This design was run with modified .lib files in place of the original ASAP7 PDK's. Gate delays, capacitances and power were changed (see the excerpt below), so these are not the results of the original ASAP7. The PDK's .lef, .gds and wire RC files are unchanged.

## src/rtl/nr_mult_rom_core.sv

```systemverilog
// Newton-Raphson reciprocal support: seed ROM plus two fixed one-stage multiplier pipelines.
// Define NR_ROM_REG_EN to register rom_data (one cycle latency, resets to zero).
module nr_mult_rom_core (
    input  logic        clk,
    input  logic        rst_n,
    input  logic [5:0]  rom_addr,
    output logic [14:0] rom_data,
    input  logic [15:0] m1_a,
    input  logic [15:0] m1_b,
    input  logic        m1_in_valid,
    output logic [31:0] m1_p,
    output logic        m1_valid,
    input  logic [15:0] m2_a,
    input  logic [31:0] m2_b,
    input  logic        m2_in_valid,
    output logic [23:0] m2_p,
    output logic        m2_valid
);

    localparam int unsigned ROM_DEPTH = 64;
    localparam int unsigned ROM_W     = 15;
    localparam int unsigned TBL_W     = ROM_DEPTH * ROM_W;
    localparam int unsigned M1_W      = 32;
    localparam int unsigned M2_W      = 24;
    localparam int unsigned M2_FULL_W = 48;
    localparam int unsigned M2_SHIFT  = 23;

    // Seed for the interval midpoint xm = (129+2a)/256: 32768*(127-2a)/(129+2a), rounded half-up.
    function automatic logic [TBL_W-1:0] build_seed_table();
        logic [TBL_W-1:0] tbl;
        int unsigned      num;
        int unsigned      den;
        int unsigned      quo;
        tbl = '0;
        for (int unsigned a = 0; a < ROM_DEPTH; a++) begin
            den = 32'd129 + 32'd2 * a;
            num = 32'd65536 * (32'd127 - 32'd2 * a) + den;
            quo = num / (32'd2 * den);
            if (quo > 32'd32767) begin
                quo = 32'd32767;
            end
            tbl[a*ROM_W +: ROM_W] = ROM_W'(quo);
        end
        return tbl;
    endfunction

    localparam logic [TBL_W-1:0] SEED_TABLE = build_seed_table();

    logic [ROM_W-1:0] rom_data_c;

    always_comb begin
        rom_data_c = SEED_TABLE[32'(rom_addr) * ROM_W +: ROM_W];
    end

`ifdef NR_ROM_REG_EN
    logic [ROM_W-1:0] rom_data_q;

    always_ff @(posedge clk or negedge rst_n) begin
        if (!rst_n) begin
            rom_data_q <= '0;
        end else begin
            rom_data_q <= rom_data_c;
        end
    end

    assign rom_data = rom_data_q;
`else
    assign rom_data = rom_data_c;
`endif

    // Multiplier 1: exact 16x16 unsigned product, held while idle.
    logic [M1_W-1:0] m1_p_d;
    logic [M1_W-1:0] m1_p_q;
    logic            m1_valid_q;

    always_comb begin
        m1_p_d = m1_p_q;
        if (m1_in_valid) begin
            m1_p_d = M1_W'(m1_a) * M1_W'(m1_b);
        end
    end

    always_ff @(posedge clk or negedge rst_n) begin
        if (!rst_n) begin
            m1_p_q     <= '0;
            m1_valid_q <= 1'b0;
        end else begin
            m1_p_q     <= m1_p_d;
            m1_valid_q <= m1_in_valid;
        end
    end

    // Multiplier 2: Q1.15 x Q1.31 -> Q1.23, truncated, saturating when the integer part reaches 2.
    logic [M2_W:0]   m2_hi_c;
    logic [M2_W-1:0] m2_p_d;
    logic [M2_W-1:0] m2_p_q;
    logic            m2_valid_q;

    always_comb begin
        m2_hi_c = (M2_W+1)'((M2_FULL_W'(m2_a) * M2_FULL_W'(m2_b)) >> M2_SHIFT);
        m2_p_d  = m2_p_q;
        if (m2_in_valid) begin
            m2_p_d = m2_hi_c[M2_W] ? {M2_W{1'b1}} : m2_hi_c[M2_W-1:0];
        end
    end

    always_ff @(posedge clk or negedge rst_n) begin
        if (!rst_n) begin
            m2_p_q     <= '0;
            m2_valid_q <= 1'b0;
        end else begin
            m2_p_q     <= m2_p_d;
            m2_valid_q <= m2_in_valid;
        end
    end

    assign m1_p     = m1_p_q;
    assign m1_valid = m1_valid_q;
    assign m2_p     = m2_p_q;
    assign m2_valid = m2_valid_q;

endmodule

```

## config.mk

```make
export PLATFORM = asap7
export DESIGN_NAME = nr_mult_rom_core
export DESIGN_NICKNAME = d
export VERILOG_FILES = /design/src/rtl/nr_mult_rom_core.sv
export SDC_FILE = /design/constraint.sdc
export NUM_CORES = 2
export LEC_CHECK = 0
export ABC_CLOCK_PERIOD_IN_PS = 1200
export CAP_MARGIN = 20
export CORE_MARGIN = 1.5
export CORE_UTILIZATION = 35
export CORNER = WC
export CTS_BUF_LIST = BUFx16f_ASAP7_75t_R
export DETAILED_ROUTE_END_ITERATION = 10
export DONT_BUFFER_PORTS = 1
export PLACE_DENSITY = 0.59
export SYNTH_ARGS = -nofsm -noshare
export SYNTH_HDL_FRONTEND = slang
export SYNTH_SLANG_ARGS = --single-unit
export WC_NLDM_LIB_FILES = /design/modified/asap7sc7p5t_AO_RVT_SS_nldm_211120.lib /design/modified/asap7sc7p5t_INVBUF_RVT_SS_nldm_220122.lib /design/modified/asap7sc7p5t_OA_RVT_SS_nldm_211120.lib /design/modified/asap7sc7p5t_SIMPLE_RVT_SS_nldm_211120.lib /design/modified/asap7sc7p5t_SEQ_RVT_SS_nldm_220123.lib
```

## constraint.sdc

```tcl
# times in ps, capacitances in fF
create_clock -name clk -period 1200 [get_ports clk]
set_input_delay 60 -clock clk [delete_from_list [all_inputs] [get_ports clk]]
set_output_delay 60 -clock clk [all_outputs]
set_load 10 [all_outputs]
```

## asap7_excerpts/config.mk

```make
# Excerpt of asap7/config.mk
# A value set with ?= is a default, which the design's own settings replace.
export DONT_USE_CELLS          = *x1p*_ASAP7* *xp*_ASAP7*
export DONT_USE_CELLS          += SDF* ICG*
export IO_PLACER_H             ?= M4
export IO_PLACER_V             ?= M5
export PLACE_DENSITY ?= 0.60
export MIN_ROUTING_LAYER       ?= M2
export MIN_CLK_ROUTING_LAYER   ?= M4
export MAX_ROUTING_LAYER       ?= M7
```

## asap7_excerpts/tech.lef

```lef
# Excerpt of asap7/lef/asap7_tech_1x_201209.lef
LAYER M1
  TYPE ROUTING ;
  DIRECTION VERTICAL ;
  PITCH 0.036 ;
  WIDTH 0.018 ;
END M1
LAYER M2
  TYPE ROUTING ;
  DIRECTION HORIZONTAL ;
  WIDTH 0.018 ;
  PITCH 0.045 0.036 ;
END M2
LAYER M3
  TYPE ROUTING ;
  DIRECTION VERTICAL ;
  PITCH 0.036 ;
  WIDTH 0.018 ;
END M3
LAYER M4
  TYPE ROUTING ;
  DIRECTION HORIZONTAL ;
  PITCH 0.048 ;
  WIDTH 0.024 ;
END M4
LAYER M5
  TYPE ROUTING ;
  DIRECTION VERTICAL ;
  PITCH 0.048 ;
  WIDTH 0.024 ;
END M5
LAYER M6
  TYPE ROUTING ;
  DIRECTION HORIZONTAL ;
  PITCH 0.064 ;
  WIDTH 0.032 ;
END M6
LAYER M7
  TYPE ROUTING ;
  DIRECTION VERTICAL ;
  PITCH 0.064 ;
  WIDTH 0.032 ;
  TYPE ROUTING ;
  DIRECTION VERTICAL ;
END M7
# Excerpt of asap7/lef/asap7sc7p5t_28_R_1x_220121a.lef
SITE asap7sc7p5t
  CLASS CORE ;
  SIZE 0.054 BY 0.270 ;
END asap7sc7p5t
```

## asap7_excerpts/setRC.tcl

```tcl
# Excerpt of asap7/setRC.tcl
# Resistance in kohm and capacitance in fF, per um of wire. Final timing uses extracted values instead.
set_layer_rc -layer M2 -resistance 4.62311E-02 -capacitance 1.84542E-01
set_layer_rc -layer M3 -resistance 3.63251E-02 -capacitance 1.53955E-01
set_layer_rc -layer M4 -resistance 2.03083E-02 -capacitance 1.89434E-01
set_layer_rc -layer M5 -resistance 1.93005E-02 -capacitance 1.71593E-01
set_layer_rc -layer M6 -resistance 1.18619E-02 -capacitance 1.76146E-01
set_layer_rc -layer M7 -resistance 1.25311E-02 -capacitance 1.47030E-01
set_wire_rc -signal -resistance 3.23151E-02 -capacitance 1.73323E-01
set_wire_rc -clock -resistance 5.13971E-02 -capacitance 1.44549E-01
```

## asap7_excerpts/modified/cells.lib

```liberty
/* modified .lib: these are not the original PDK's values */
/* Excerpt of the modified library that the flow read. Cells: for some kinds of gate, the type with
   the most instances after synthesis. Some cells of the worst setup path after layout are included.
   Some of that path's arcs have their delay table, with only the index points near the path's slews
   and loads. Of an arc's conditions, only those that set its delay on the path are kept. Further
   tables are examples, with their first few index points only. All files have the units and
   conditions of the first. Other cells, attributes and tables are omitted. */
/* /design/modified/asap7sc7p5t_AO_RVT_SS_nldm_211120.lib (modified) */
library (asap7sc7p5t_AO_RVT_SS_nldm_211120) {
  delay_model : table_lookup;
  capacitive_load_unit (1,ff);
  leakage_power_unit : "1pW";
  time_unit : "1ps";
  voltage_unit : "1V";
  nom_voltage : 0.63;
  lu_table_template (delay_template_7x7_x1) {
    variable_1 : input_net_transition;
    variable_2 : total_output_net_capacitance;
  }
  cell (AO21x1_ASAP7_75t_R) {
    area : 0.08748;
    leakage_power () {
      value : 2138.06;
    }
    pin (Y) {
      direction : output;
      function : "(A1 * A2) + (B)";
      max_capacitance : 46.08;
    }
    pin (A1) {
      direction : input;
      capacitance : 0.545376;
    }
    pin (A2) {
      direction : input;
      capacitance : 0.559947;
    }
    pin (B) {
      direction : input;
      capacitance : 0.560889;
    }
  }
  cell (AOI22x1_ASAP7_75t_R) {
    area : 0.1458;
    pin (Y) {
      direction : output;
      function : "(!A1 * !B1) + (!A1 * !B2) + (!A2 * !B1) + (!A2 * !B2)";
      max_capacitance : 46.08;
      timing () {
        related_pin : "B1";
        timing_sense : negative_unate;
        timing_type : combinational;
        when : "(!A1 * A2 * B2)";
        cell_rise (delay_template_7x7_x1) {
          index_1 ("80, 160");
          index_2 ("0.72, 1.44");
          values ( \
            "23.2376, 27.5099", \
            "28.9668, 34.5754" \
          );
        }
      }
    }
    pin (A1) {
      direction : input;
      capacitance : 1.04692;
    }
    pin (A2) {
      direction : input;
      capacitance : 1.18942;
    }
    pin (B1) {
      direction : input;
      capacitance : 0.955196;
    }
    pin (B2) {
      direction : input;
      capacitance : 1.10065;
    }
  }
}
/* /design/modified/asap7sc7p5t_INVBUF_RVT_SS_nldm_220122.lib (modified) */
library (asap7sc7p5t_INVBUF_RVT_SS_nldm_211120) {
  lu_table_template (delay_template_7x7_x1) {
    variable_1 : input_net_transition;
    variable_2 : total_output_net_capacitance;
  }
  power_lut_template (power_template_7x7_x1) {
    variable_1 : input_transition_time;
    variable_2 : total_output_net_capacitance;
  }
  cell (BUFx2_ASAP7_75t_R) {
    area : 0.0729;
    leakage_power () {
      value : 3111.74;
    }
    pin (Y) {
      direction : output;
      function : "A";
      max_capacitance : 92.16;
    }
    pin (A) {
      direction : input;
      capacitance : 0.49637;
    }
  }
  cell (BUFx3_ASAP7_75t_R) {
    area : 0.08748;
    pin (Y) {
      direction : output;
      function : "A";
      max_capacitance : 92.16;
      timing () {
        related_pin : "A";
        timing_sense : positive_unate;
        timing_type : combinational;
        cell_fall (delay_template_7x7_x1) {
          index_1 ("5, 10, 20, 40");
          index_2 ("23.04, 46.08, 92.16");
          values ( \
            "59.6237, 95.0921, 165.821", \
            "61.1716, 96.6663, 167.405", \
            "64.6816, 100.162, 170.883", \
            "71.1503, 106.627, 177.336" \
          );
        }
      }
    }
    pin (A) {
      direction : input;
      capacitance : 0.575953;
    }
  }
  cell (INVx1_ASAP7_75t_R) {
    area : 0.04374;
    leakage_power () {
      value : 721.301;
    }
    pin (Y) {
      direction : output;
      function : "!A";
      max_capacitance : 46.08;
      timing () {
        related_pin : "A";
        timing_sense : negative_unate;
        timing_type : combinational;
        cell_rise (delay_template_7x7_x1) {
          index_1 ("20, 40");
          index_2 ("1.44, 2.88");
          values ( \
            "19.0274, 27.8498", \
            "25.4849, 35.0605" \
          );
        }
      }
      internal_power () {
        related_pin : "A";
        rise_power (power_template_7x7_x1) {
          index_1 ("5, 10, 20");
          index_2 ("0.72, 1.44");
          values ( \
            "0.0642385, 0.0652302", \
            "0.0624022, 0.0638157", \
            "0.0602981, 0.0612753" \
          );
        }
      }
    }
    pin (A) {
      direction : input;
      capacitance : 0.578766;
    }
  }
}
/* /design/modified/asap7sc7p5t_OA_RVT_SS_nldm_211120.lib (modified) */
library (asap7sc7p5t_OA_RVT_SS_nldm_211120) {
  lu_table_template (delay_template_7x7_x1) {
    variable_1 : input_net_transition;
    variable_2 : total_output_net_capacitance;
  }
  cell (OA21x2_ASAP7_75t_R) {
    area : 0.10206;
    leakage_power () {
      value : 3394.12;
    }
    pin (Y) {
      direction : output;
      function : "(A1 * B) + (A2 * B)";
      max_capacitance : 92.16;
      timing () {
        related_pin : "A2";
        timing_sense : positive_unate;
        timing_type : combinational;
        cell_rise (delay_template_7x7_x1) {
          index_1 ("10, 20, 40");
          index_2 ("2.88, 5.76");
          values ( \
            "22.9044, 29.1798", \
            "24.9055, 31.1693", \
            "28.8085, 35.0521" \
          );
        }
      }
    }
    pin (A1) {
      direction : input;
      capacitance : 0.564306;
    }
    pin (A2) {
      direction : input;
      capacitance : 0.597216;
    }
    pin (B) {
      direction : input;
      capacitance : 0.584769;
    }
  }
}
/* /design/modified/asap7sc7p5t_SIMPLE_RVT_SS_nldm_211120.lib (modified) */
library (asap7sc7p5t_SIMPLE_RVT_SS_nldm_211120) {
  lu_table_template (delay_template_7x7_x1) {
    variable_1 : input_net_transition;
    variable_2 : total_output_net_capacitance;
  }
  power_lut_template (power_template_7x7_x1) {
    variable_1 : input_transition_time;
    variable_2 : total_output_net_capacitance;
  }
  cell (AND2x2_ASAP7_75t_R) {
    area : 0.08748;
    leakage_power () {
      value : 2371.38;
    }
    pin (Y) {
      direction : output;
      function : "(A * B)";
      max_capacitance : 92.16;
      internal_power () {
        related_pin : "B";
        rise_power (power_template_7x7_x1) {
          index_1 ("5, 10, 20");
          index_2 ("1.44, 2.88, 5.76");
          values ( \
            "0.14579, 0.152143, 0.157785", \
            "0.144008, 0.149939, 0.155735", \
            "0.140279, 0.145773, 0.151245" \
          );
        }
      }
    }
    pin (A) {
      direction : input;
      capacitance : 0.456446;
    }
    pin (B) {
      direction : input;
      capacitance : 0.500196;
    }
  }
  cell (AND3x1_ASAP7_75t_R) {
    area : 0.08748;
    pin (Y) {
      direction : output;
      function : "(A * B * C)";
      max_capacitance : 46.08;
      timing () {
        related_pin : "C";
        timing_sense : positive_unate;
        timing_type : combinational;
        cell_rise (delay_template_7x7_x1) {
          index_1 ("10, 20, 40");
          index_2 ("0.72, 1.44, 2.88");
          values ( \
            "33.2573, 38.8009, 48.4328", \
            "35.2109, 40.7288, 50.3567", \
            "38.7598, 44.2991, 53.9073" \
          );
        }
      }
    }
    pin (A) {
      direction : input;
      capacitance : 0.559641;
    }
    pin (B) {
      direction : input;
      capacitance : 0.521356;
    }
    pin (C) {
      direction : input;
      capacitance : 0.52055;
    }
  }
  cell (FAx1_ASAP7_75t_R) {
    area : 0.20412;
    leakage_power () {
      value : 4943.4;
    }
    pin (CON) {
      direction : output;
      function : "(!A * !B) + (!A * !CI) + (!B * !CI)";
      max_capacitance : 46.08;
      timing () {
        related_pin : "B";
        timing_sense : negative_unate;
        timing_type : combinational;
        when : "(!A * CI)";
        cell_rise (delay_template_7x7_x1) {
          index_1 ("40, 80");
          index_2 ("2.88, 5.76");
          values ( \
            "44.4862, 68.0627", \
            "52.5185, 75.9738" \
          );
        }
      }
      internal_power () {
        related_pin : "CI";
        when : "(!A * B)";
        rise_power (power_template_7x7_x1) {
          index_1 ("5, 10, 20");
          index_2 ("0.72, 1.44, 2.88");
          values ( \
            "0.114822, 0.11523, 0.115769", \
            "0.114122, 0.114828, 0.115501", \
            "0.112344, 0.113224, 0.114295" \
          );
        }
      }
    }
    pin (SN) {
      direction : output;
      function : "(A * B * !CI) + (A * !B * CI) + (!A * B * CI) + (!A * !B * !CI)";
      max_capacitance : 46.08;
    }
    pin (A) {
      direction : input;
      capacitance : 1.56372;
    }
    pin (B) {
      direction : input;
      capacitance : 1.71099;
    }
    pin (CI) {
      direction : input;
      capacitance : 1.29837;
    }
  }
  cell (NAND2x1_ASAP7_75t_R) {
    area : 0.08748;
    leakage_power () {
      value : 1489.05;
    }
    pin (Y) {
      direction : output;
      function : "(!A) + (!B)";
      max_capacitance : 46.08;
      timing () {
        related_pin : "A";
        timing_sense : negative_unate;
        timing_type : combinational;
        cell_rise (delay_template_7x7_x1) {
          index_1 ("5, 10, 20");
          index_2 ("0.72, 1.44");
          values ( \
            "16.002, 21.076", \
            "17.7597, 22.8772", \
            "21.5415, 26.628" \
          );
        }
      }
    }
    pin (A) {
      direction : input;
      capacitance : 0.860156;
    }
    pin (B) {
      direction : input;
      capacitance : 0.859733;
    }
  }
  cell (NOR2x1_ASAP7_75t_R) {
    area : 0.08748;
    leakage_power () {
      value : 2353.4;
    }
    pin (Y) {
      direction : output;
      function : "(!A * !B)";
      max_capacitance : 46.08;
      timing () {
        related_pin : "B";
        timing_sense : negative_unate;
        timing_type : combinational;
        cell_fall (delay_template_7x7_x1) {
          index_1 ("10, 20, 40");
          index_2 ("0.72, 1.44, 2.88");
          values ( \
            "9.36979, 12.3189, 17.9693", \
            "12.2128, 15.232, 20.8626", \
            "16.2722, 20.3833, 26.8045" \
          );
        }
      }
    }
    pin (A) {
      direction : input;
      capacitance : 1.22227;
    }
    pin (B) {
      direction : input;
      capacitance : 1.24235;
    }
  }
  cell (OR2x2_ASAP7_75t_R) {
    area : 0.08748;
    leakage_power () {
      value : 1687.37;
    }
    pin (Y) {
      direction : output;
      function : "(A) + (B)";
      max_capacitance : 92.16;
    }
    pin (A) {
      direction : input;
      capacitance : 0.496686;
    }
    pin (B) {
      direction : input;
      capacitance : 0.511162;
    }
  }
  cell (OR3x1_ASAP7_75t_R) {
    area : 0.08748;
    pin (Y) {
      direction : output;
      function : "(A) + (B) + (C)";
      max_capacitance : 46.08;
      timing () {
        related_pin : "A";
        timing_sense : positive_unate;
        timing_type : combinational;
        cell_rise (delay_template_7x7_x1) {
          index_1 ("20, 40");
          index_2 ("1.44, 2.88");
          values ( \
            "21.72, 28.589", \
            "25.7327, 32.7283" \
          );
        }
      }
    }
    pin (A) {
      direction : input;
      capacitance : 0.576638;
    }
    pin (B) {
      direction : input;
      capacitance : 0.536448;
    }
    pin (C) {
      direction : input;
      capacitance : 0.536995;
    }
  }
  cell (TIEHIx1_ASAP7_75t_R) {
    area : 0.04374;
    leakage_power () {
      value : 1.6025;
    }
    pin (H) {
      direction : output;
      function : "1";
    }
  }
  cell (XNOR2x2_ASAP7_75t_R) {
    area : 0.16038;
    leakage_power () {
      value : 5116.74;
    }
    pin (Y) {
      direction : output;
      function : "(A * B) + (!A * !B)";
      max_capacitance : 92.16;
    }
    pin (A) {
      direction : input;
      capacitance : 1.00143;
    }
    pin (B) {
      direction : input;
      capacitance : 0.953258;
    }
  }
  cell (XOR2x2_ASAP7_75t_R) {
    area : 0.16038;
    pin (Y) {
      direction : output;
      function : "(A * !B) + (!A * B)";
      max_capacitance : 92.16;
      timing () {
        related_pin : "A";
        timing_sense : negative_unate;
        timing_type : combinational;
        when : "B";
        cell_rise (delay_template_7x7_x1) {
          index_1 ("40, 80");
          index_2 ("1.44, 2.88, 5.76");
          values ( \
            "39.2951, 43.3062, 50.2298", \
            "45.286, 49.2941, 56.2457" \
          );
        }
      }
    }
    pin (A) {
      direction : input;
      capacitance : 0.940453;
    }
    pin (B) {
      direction : input;
      capacitance : 1.00028;
    }
  }
}
/* /design/modified/asap7sc7p5t_SEQ_RVT_SS_nldm_220123.lib (modified) */
library (asap7sc7p5t_SEQ_RVT_SS_nldm_220123) {
  lu_table_template (delay_template_7x7) {
    variable_1 : input_net_transition;
    variable_2 : total_output_net_capacitance;
  }
  cell (DFFASRHQNx1_ASAP7_75t_R) {
    area : 0.37908;
    leakage_power () {
      value : 3323.64;
    }
    pin (QN) {
      direction : output;
      function : "IQN";
      max_capacitance : 46.08;
      timing () {
        related_pin : "CLK";
        timing_sense : non_unate;
        timing_type : rising_edge;
        cell_rise (delay_template_7x7) {
          index_1 ("5, 10, 20");
          index_2 ("0.72, 1.44");
          values ( \
            "70.8864, 78.5294", \
            "72.6179, 80.2747", \
            "76.1131, 83.7772" \
          );
        }
      }
    }
    pin (CLK) {
      direction : input;
      capacitance : 0.47304;
    }
    pin (D) {
      direction : input;
      capacitance : 0.575314;
    }
    pin (RESETN) {
      direction : input;
      capacitance : 0.767387;
    }
    pin (SETN) {
      direction : input;
      capacitance : 1.11879;
    }
    ff (IQN,IQNN) {
      clear : "!SETN";
      clocked_on : "CLK";
      next_state : "!D";
      preset : "!RESETN";
    }
  }
}
```

(results with the modified .lib)
Word-level counts from Yosys, hierarchy flattened

Cells that the tools add are included.

Logic and storage cells: 9
Output and inout port bits: 73
Flip-flop bits (word level): 58

Shift-type cells: 1
Mux-type cells: 1
$mul: 3

Operator list:

| cell                         | count |
|---|---|
| $shiftx A960 B11 Y15 const A | 1 |
| $mul A16 B32 Y48             | 1 |
| $mul A16 B16 Y32             | 1 |
| $mux W24                     | 1 |
| $mul A6 B4 Y10 const B       | 1 |

Depth between registers and ports, before layout

Depth in word-level cells: 2
Gate-level depth with buffers: 27
Mapped depth without buffers: 24

Worst setup path before layout

Ideal clock, no wire load.

Path type: input -> register
Start point: input m2_a[4]
End point: register m2_p_q[0] (netlist: m2_p[0])
Path slack: 212.1 ps
Path buffers: 4
Stages: 25
Data arrival time: 952.9 ps
Setup time: 35.0 ps
Path through: BUFx2 > BUFx2 > BUFx2 > AND2x2 > FAx1 > INVx1 > FAx1 > INVx1 > FAx1 > INVx1 > FAx1 > INVx1 > FAx1 > FAx1 > XOR2x2 > AND3x1 > AND2x2 > AND3x1 > AND3x1 > OR3x1 > AND3x1 > OA21x2 > NOR2x1 > BUFx6f > AOI22x1

Cells in the longest elaborated chain, start to end: 2

RTL lines:

| what                 | line | source |
|---|---|---|
| start, declared      | 13   | `input logic [15:0] m2_a,` |
| $mul A16 B32 Y48     | 100  | `m2_hi_c = (M2_W+1)'((M2_FULL_W'(m2_a) * M2_FULL_W'(m2_b)) >> M2_SHIFT);` |
| $mux W24             | 103  | `m2_p_d = m2_hi_c[M2_W] ? {M2_W{1'b1}} : m2_hi_c[M2_W-1:0];` |
| end signal, assigned | 112  | `m2_p_q <= m2_p_d;` |
| end, declared        | 96   | `logic [M2_W-1:0] m2_p_q;` |

Every way passes these cells.
A chain may end at the register's enable or synchronous reset.

Final worst setup path

Start point: input m2_a[15]
End point: register m2_p_q[2] (netlist: m2_p[2])

Same word-level chain as after synthesis.

Use of the excerpt's cells after synthesis

Instances and area:

| cell             | count | total area (um^2) |
|---|---|---|
| INVx1            | 1112  | 48.639 |
| AND2x2           | 780   | 68.234 |
| FAx1             | 600   | 122.472 |
| BUFx2            | 182   | 13.268 |
| XNOR2x2          | 161   | 25.821 |
| NAND2x1          | 131   | 11.460 |
| AO21x1           | 108   | 9.448 |
| XOR2x2           | 95    | 15.236 |
| NOR2x1           | 78    | 6.823 |
| OA21x2           | 67    | 6.838 |
| OR2x2            | 64    | 5.599 |
| DFFASRHQNx1      | 58    | 21.987 |
| AND3x1           | 53    | 4.636 |
| OR3x1            | 38    | 3.324 |
| AOI22x1          | 26    | 3.791 |
| BUFx3            | 1     | 0.087 |
| TIEHIx1          | 1     | 0.044 |
| other types (25) | 255   | 33.082 |
| total            | 3810  | 400.790 |

Cell delays on the worst setup path of the routed design

Extracted parasitics: loads include the wires, and delays are computed at the effective capacitance, not at the whole load.

Path type: input -> register
Input arrival: 60.0 ps

Arcs:

| cell    | timing arc | edges      | wire delay to the input (ps) | slew at the input (ps) | output load (fF) | arc delay (ps) | output arrival (ps) |
|---|---|---|---|---|---|---|---|
| AND2x2  | A->Y       | fall->fall | 23.5                         | 74.5                   | 1.88             | 51.0           | 134.5 |
| FAx1    | B->SN      | fall->fall | 0.1                          | 18.5                   | 0.72             | 39.0           | 173.6 |
| INVx1   | A->Y       | fall->rise | 0.1                          | 26.5                   | 1.79             | 23.3           | 196.9 |
| FAx1    | B->SN      | rise->fall | 0.1                          | 31.0                   | 0.67             | 40.1           | 237.1 |
| INVx1   | A->Y       | fall->rise | 0.0                          | 25.4                   | 1.74             | 22.6           | 259.8 |
| FAx1    | B->SN      | rise->fall | 0.1                          | 30.1                   | 0.65             | 39.5           | 299.4 |
| INVx1   | A->Y       | fall->rise | 0.0                          | 24.7                   | 1.82             | 22.9           | 322.3 |
| FAx1    | B->SN      | rise->fall | 0.1                          | 31.1                   | 0.95             | 45.5           | 367.9 |
| INVx1   | A->Y       | fall->rise | 0.1                          | 33.4                   | 2.26             | 28.4           | 396.5 |
| FAx1    | B->SN      | rise->fall | 0.5                          | 38.8                   | 1.86             | 64.5           | 461.5 |
| FAx1    | B->CON     | fall->rise | 0.2                          | 60.2                   | 3.20             | 51.0           | 512.7 |
| FAx1    | CON->SN    | rise->fall | 0.0                          | 78.9                   | 2.12             | 29.6           | 542.4 |
| XOR2x2  | A->Y       | fall->rise | 0.2                          | 67.9                   | 1.50             | 43.6           | 586.2 |
| AND3x1  | C->Y       | rise->rise | 0.1                          | 14.3                   | 2.55             | 47.0           | 633.3 |
| AND3x1  | B->Y       | rise->rise | 0.2                          | 43.2                   | 0.62             | 39.3           | 672.9 |
| AND3x1  | C->Y       | rise->rise | 0.0                          | 17.8                   | 1.32             | 39.3           | 712.2 |
| OR3x1   | A->Y       | rise->rise | 0.1                          | 26.7                   | 2.88             | 29.7           | 742.0 |
| AND3x1  | B->Y       | rise->rise | 0.7                          | 35.2                   | 1.94             | 47.2           | 789.9 |
| OA21x2  | A2->Y      | rise->rise | 0.4                          | 35.3                   | 3.59             | 29.1           | 819.4 |
| NOR2x1  | B->Y       | rise->fall | 0.9                          | 21.9                   | 0.70             | 12.5           | 832.8 |
| BUFx3   | A->Y       | fall->fall | 0.1                          | 18.7                   | 23.49            | 59.9           | 892.7 |
| AOI22x1 | B1->Y      | fall->rise | 10.8                         | 94.2                   | 0.66             | 23.9           | 927.3 |

Data arrival time: 927.3 ps
Required time: 1227.5 ps
Path slack: 300.2 ps

(results with the modified .lib)
==> results.py <==
metrics = {
    "outcome": {
        "outcome": "finished clean",
    },
    "timing": {
        "setup_viol": 0,
        "finalCritPeriodShare_pct": 75.0,
        "max_freq_mhz": 1110,
        "maxSlewViolCount": 0,
        "worstMarginPinSlew_ps": 243,
        "relSlewSlack_pct": 24.1,
        "rsz0062_at_grt": "no",
        "period_needed_ps": 900,
        "fin_setup_tns_ps": 0,
        "hold_viol_final": 0,
        "fin_worst_skew_ps": 0,
    },
    "run": {
        "cap_violations": 0,
    },
    "worst_setup_path": {
        "critPathMaxStageDelay_ps": 81,
        "crit_arrival_ps": 927,
        "endpoint_kind": "flip-flop",
        "slowest_stage": "FAx1",
        "cp.required_ps": 1227,
        "startpoint_type": "input port",
        "crit_path_max_fanout": 33,
        "worstSetupPathType": "in2reg",
        "cp_cell_sequence": "AND2x2 > FAx1 > INVx1 > FAx1 > INVx1 > FAx1 > INVx1 > FAx1 > INVx1 > FAx1 > FAx1 > XOR2x2 > AND3x1 > AND3x1 > AND3x1 > OR3x1 > AND3x1 > OA21x2 > NOR2x1 > BUFx3 > AOI22x1",
        "crit_top_cell": "FAx1",
    },
    "clock_tree": {
        "postCtsSetupBuffers": 0,
        "clkSinkCount": 58,
        "cts_max_level": 3,
        "cts_tree": "built",
        "clockBufferDepth": 2,
        "cts_root_buffer": "BUFx16f",
        "numCtsBuffers": 9,
        "clk_latency_ps": 64,
        "clkTransAtPathRegs_ps": 15,
    },
    "floorplanning": {
        "rows": 124,
        "initial_utilization_pct": 35.4,
        "die_area_um2": 1360,
        "die-height_um": 36.8,
        "io_pins": 163,
        "coreArea_um2": 1130,
        "die_w_um": 36.8,
    },
    "synth": {
        "ys_ff_latch": 58,
        "ys.flop_type": "DFFASRHQNx1",
        "synth_area_leaders": "FAx1 (31%), AND2x2 (17%), INVx1 (12%), XNOR2x2 (6.4%), DFFASRHQNx1 (5.5%)",
        "yosys.area.top_type": "FAx1",
        "synth_top_area_share_pct": 30.6,
        "yosysSeqAreaShare_pct": 5.49,
        "synthCells": 3810,
        "synth_cell_types": 42,
        "avgSynthCellArea_um2": 0.105,
        "syn_area_um2": 401,
        "ys_warn_count": 1,
        "synthArstFlopShare_pct": 100,
    },
    "route": {
        "wl_um": 8800,
        "drtPass1Iterations": 4,
        "drc_errors": 0,
        "via_count": 27359,
        "wire_per_inst_um": 2.19,
        "ant_nets": 0,
        "drt_iter0_markers": 643,
        "via_per_inst": 6.81,
    },
    "place": {
        "globalplace.congestion": 0.572,
        "io_buffer_count": 0,
        "place_hpwl_um": 7090,
    },
    "global_routing": {
        "m2_usage_pct": 17.4,
        "grt_pass1_wl_um": 14000,
        "globalRoutem4Util_pct": 2.17,
        "top_usage_layer": "M2",
        "use_m3_pct": 17.4,
        "grt.total_usage_pct": 7.96,
        "grt_max_degree": 59,
        "grt_pass1_vias": 26618,
        "gr-total-overflow": 0,
    },
    "layout": {
        "drive_above_1_share_pct": 35.4,
        "syn_to_final_growth_pct": 0.600,
        "nets": 4392,
        "antenna_cells": 0,
    },
    "worst_hold_path": {
        "hold_path_class": "in2async",
    },
}
==> Yosys cell counts, drive strengths merged, types with 6 or more instances <==
master,n
FA,600
OR2,64
AO22,13
OAI21,19
AND4,22
BUF,186
OA21,67
AO221,15
AND2,781
AO32,19
AOI22,26
MAJ,79
DFFASRHQN,58
OA22,6
OR3,38
INV,1112
NAND2,131
AND3,53
XOR2,96
XNOR2,163
AO21,108
NOR2,78
AOI21,19
OA211,24
==> timing repair <==
item | 4_1_cts | 5_1_grt
endpoints found under the hold margin | 80 | 0
endpoints found under the setup margin | 0 | 0
hold buffers | 5 | 0
==> placed cells by master, fill, tap and decap left out, types with 5 or more instances in the layout <==
cell type and count:
OA211x2 24, XOR2x2 95, TIEHIx1 58, BUFx16f 10
NAND2x1 131, AO32x1 19, AND2x2 780, OR3x1 38
MAJx2 79, XNOR2x2 161, AOI22x1 26, AO21x1 108
AO22x1 13, NOR2x1 78, DFFASRHQNx1 58, AND4x1 22
AND3x1 53, BUFx3 5, AOI21x1 19, OR2x2 64
INVx1 1111, AO221x1 15, FAx1 600, OA21x2 67
OA22x2 6, OAI21x1 19
==> metal layers <==
layer	wire length, um	vias up
M4	877	229
M5	261	0
M7	0	-
M6	0	0
M2	3010	16210
M3	4660	1513
M1	-	9407
==> critical path: cells and delay by family <==
family                   cells  cell delay (ps)
AO/OA/AOI/OAI                2               53
XOR/XNOR                     1               44
adder cells (fa/ha/maj)      6              309
buffers and inverters        5              157
AND/OR/NAND/NOR              7              266
==> metrics by stage <==
step	area, um2	util [%]	worst slack [ps]	hold slack (ps)	cells
4_1_cts	403	35.6	317	11.9	4018
3_3_place_gp	399	35.3	257	38.5	3997
5_1_grt	403	35.6	249	13.1	4018
6_report	403	35.6	300	15.1	4018
3_5_place_dp	399	35.3	242	38.7	3997
2_1_floorplan	403	-	212	33.4	3867
==> worst paths after layout <==
| kind | slack (ps) | endpoint | from | cells past startpoint |
|---|---|---|---|---|
| setup / recovery | 300 | m2_p[2] | m2_a[15] | 21 |
| hold / removal | 15 | m2_p[19] | rst_n | 1 |
| setup reg to reg | 946 | m2_p[18] | m2_p[18] | 3 |
| hold reg to reg | 73 | m1_p[25] | m1_p[25] | 1 |
| max in group asynchronous | 1141 | m1_p[8] | rst_n | 1 |
| min in group clk | 17 | m1_p[0] | m1_b[0] | 2 |
==> final cells by class <==
cell class / instances / area [um2]
Inverter: 1112 / 48.7
Fill cell: 5762 / 729
Clock buffer: 10 / 3.21
Tap cell: 311 / 9.07
Clock inverter: 6 / 0.510
Tie cell: 58 / 2.54
Timing Repair Buffer: 10 / 0.904
Sequential cell: 58 / 22.0
Multi-Input combinational cell: 2453 / 316
==> state kept, by name (all words and copies together) (netlist names) <==
register and cells:
m1_valid 1, m2_p 24, m1_p 32, m2_valid 1
==> kinds of logic (layout without fill, tap and decap cells) <==
kind of cell / Yosys count / in the layout / share of synthesized area [%]
buffers and inverters: 1298 / 1138 / 15.6
and+or+nand+nor: 1181 / 1181 / 26.0
adders and majority gates: 679 / 679 / 33.1
AOI/OAI and AO/OA: 334 / 334 / 9.39
xor gates and xnor gates: 259 / 259 / 10.4
DFF: 58 / 58 / 5.49
other: 1 / 58 / 0.0109
Power is left out: the tool's default activity adds up to more than one toggle a clock period on the data nets, which glitch-free logic cannot reach.
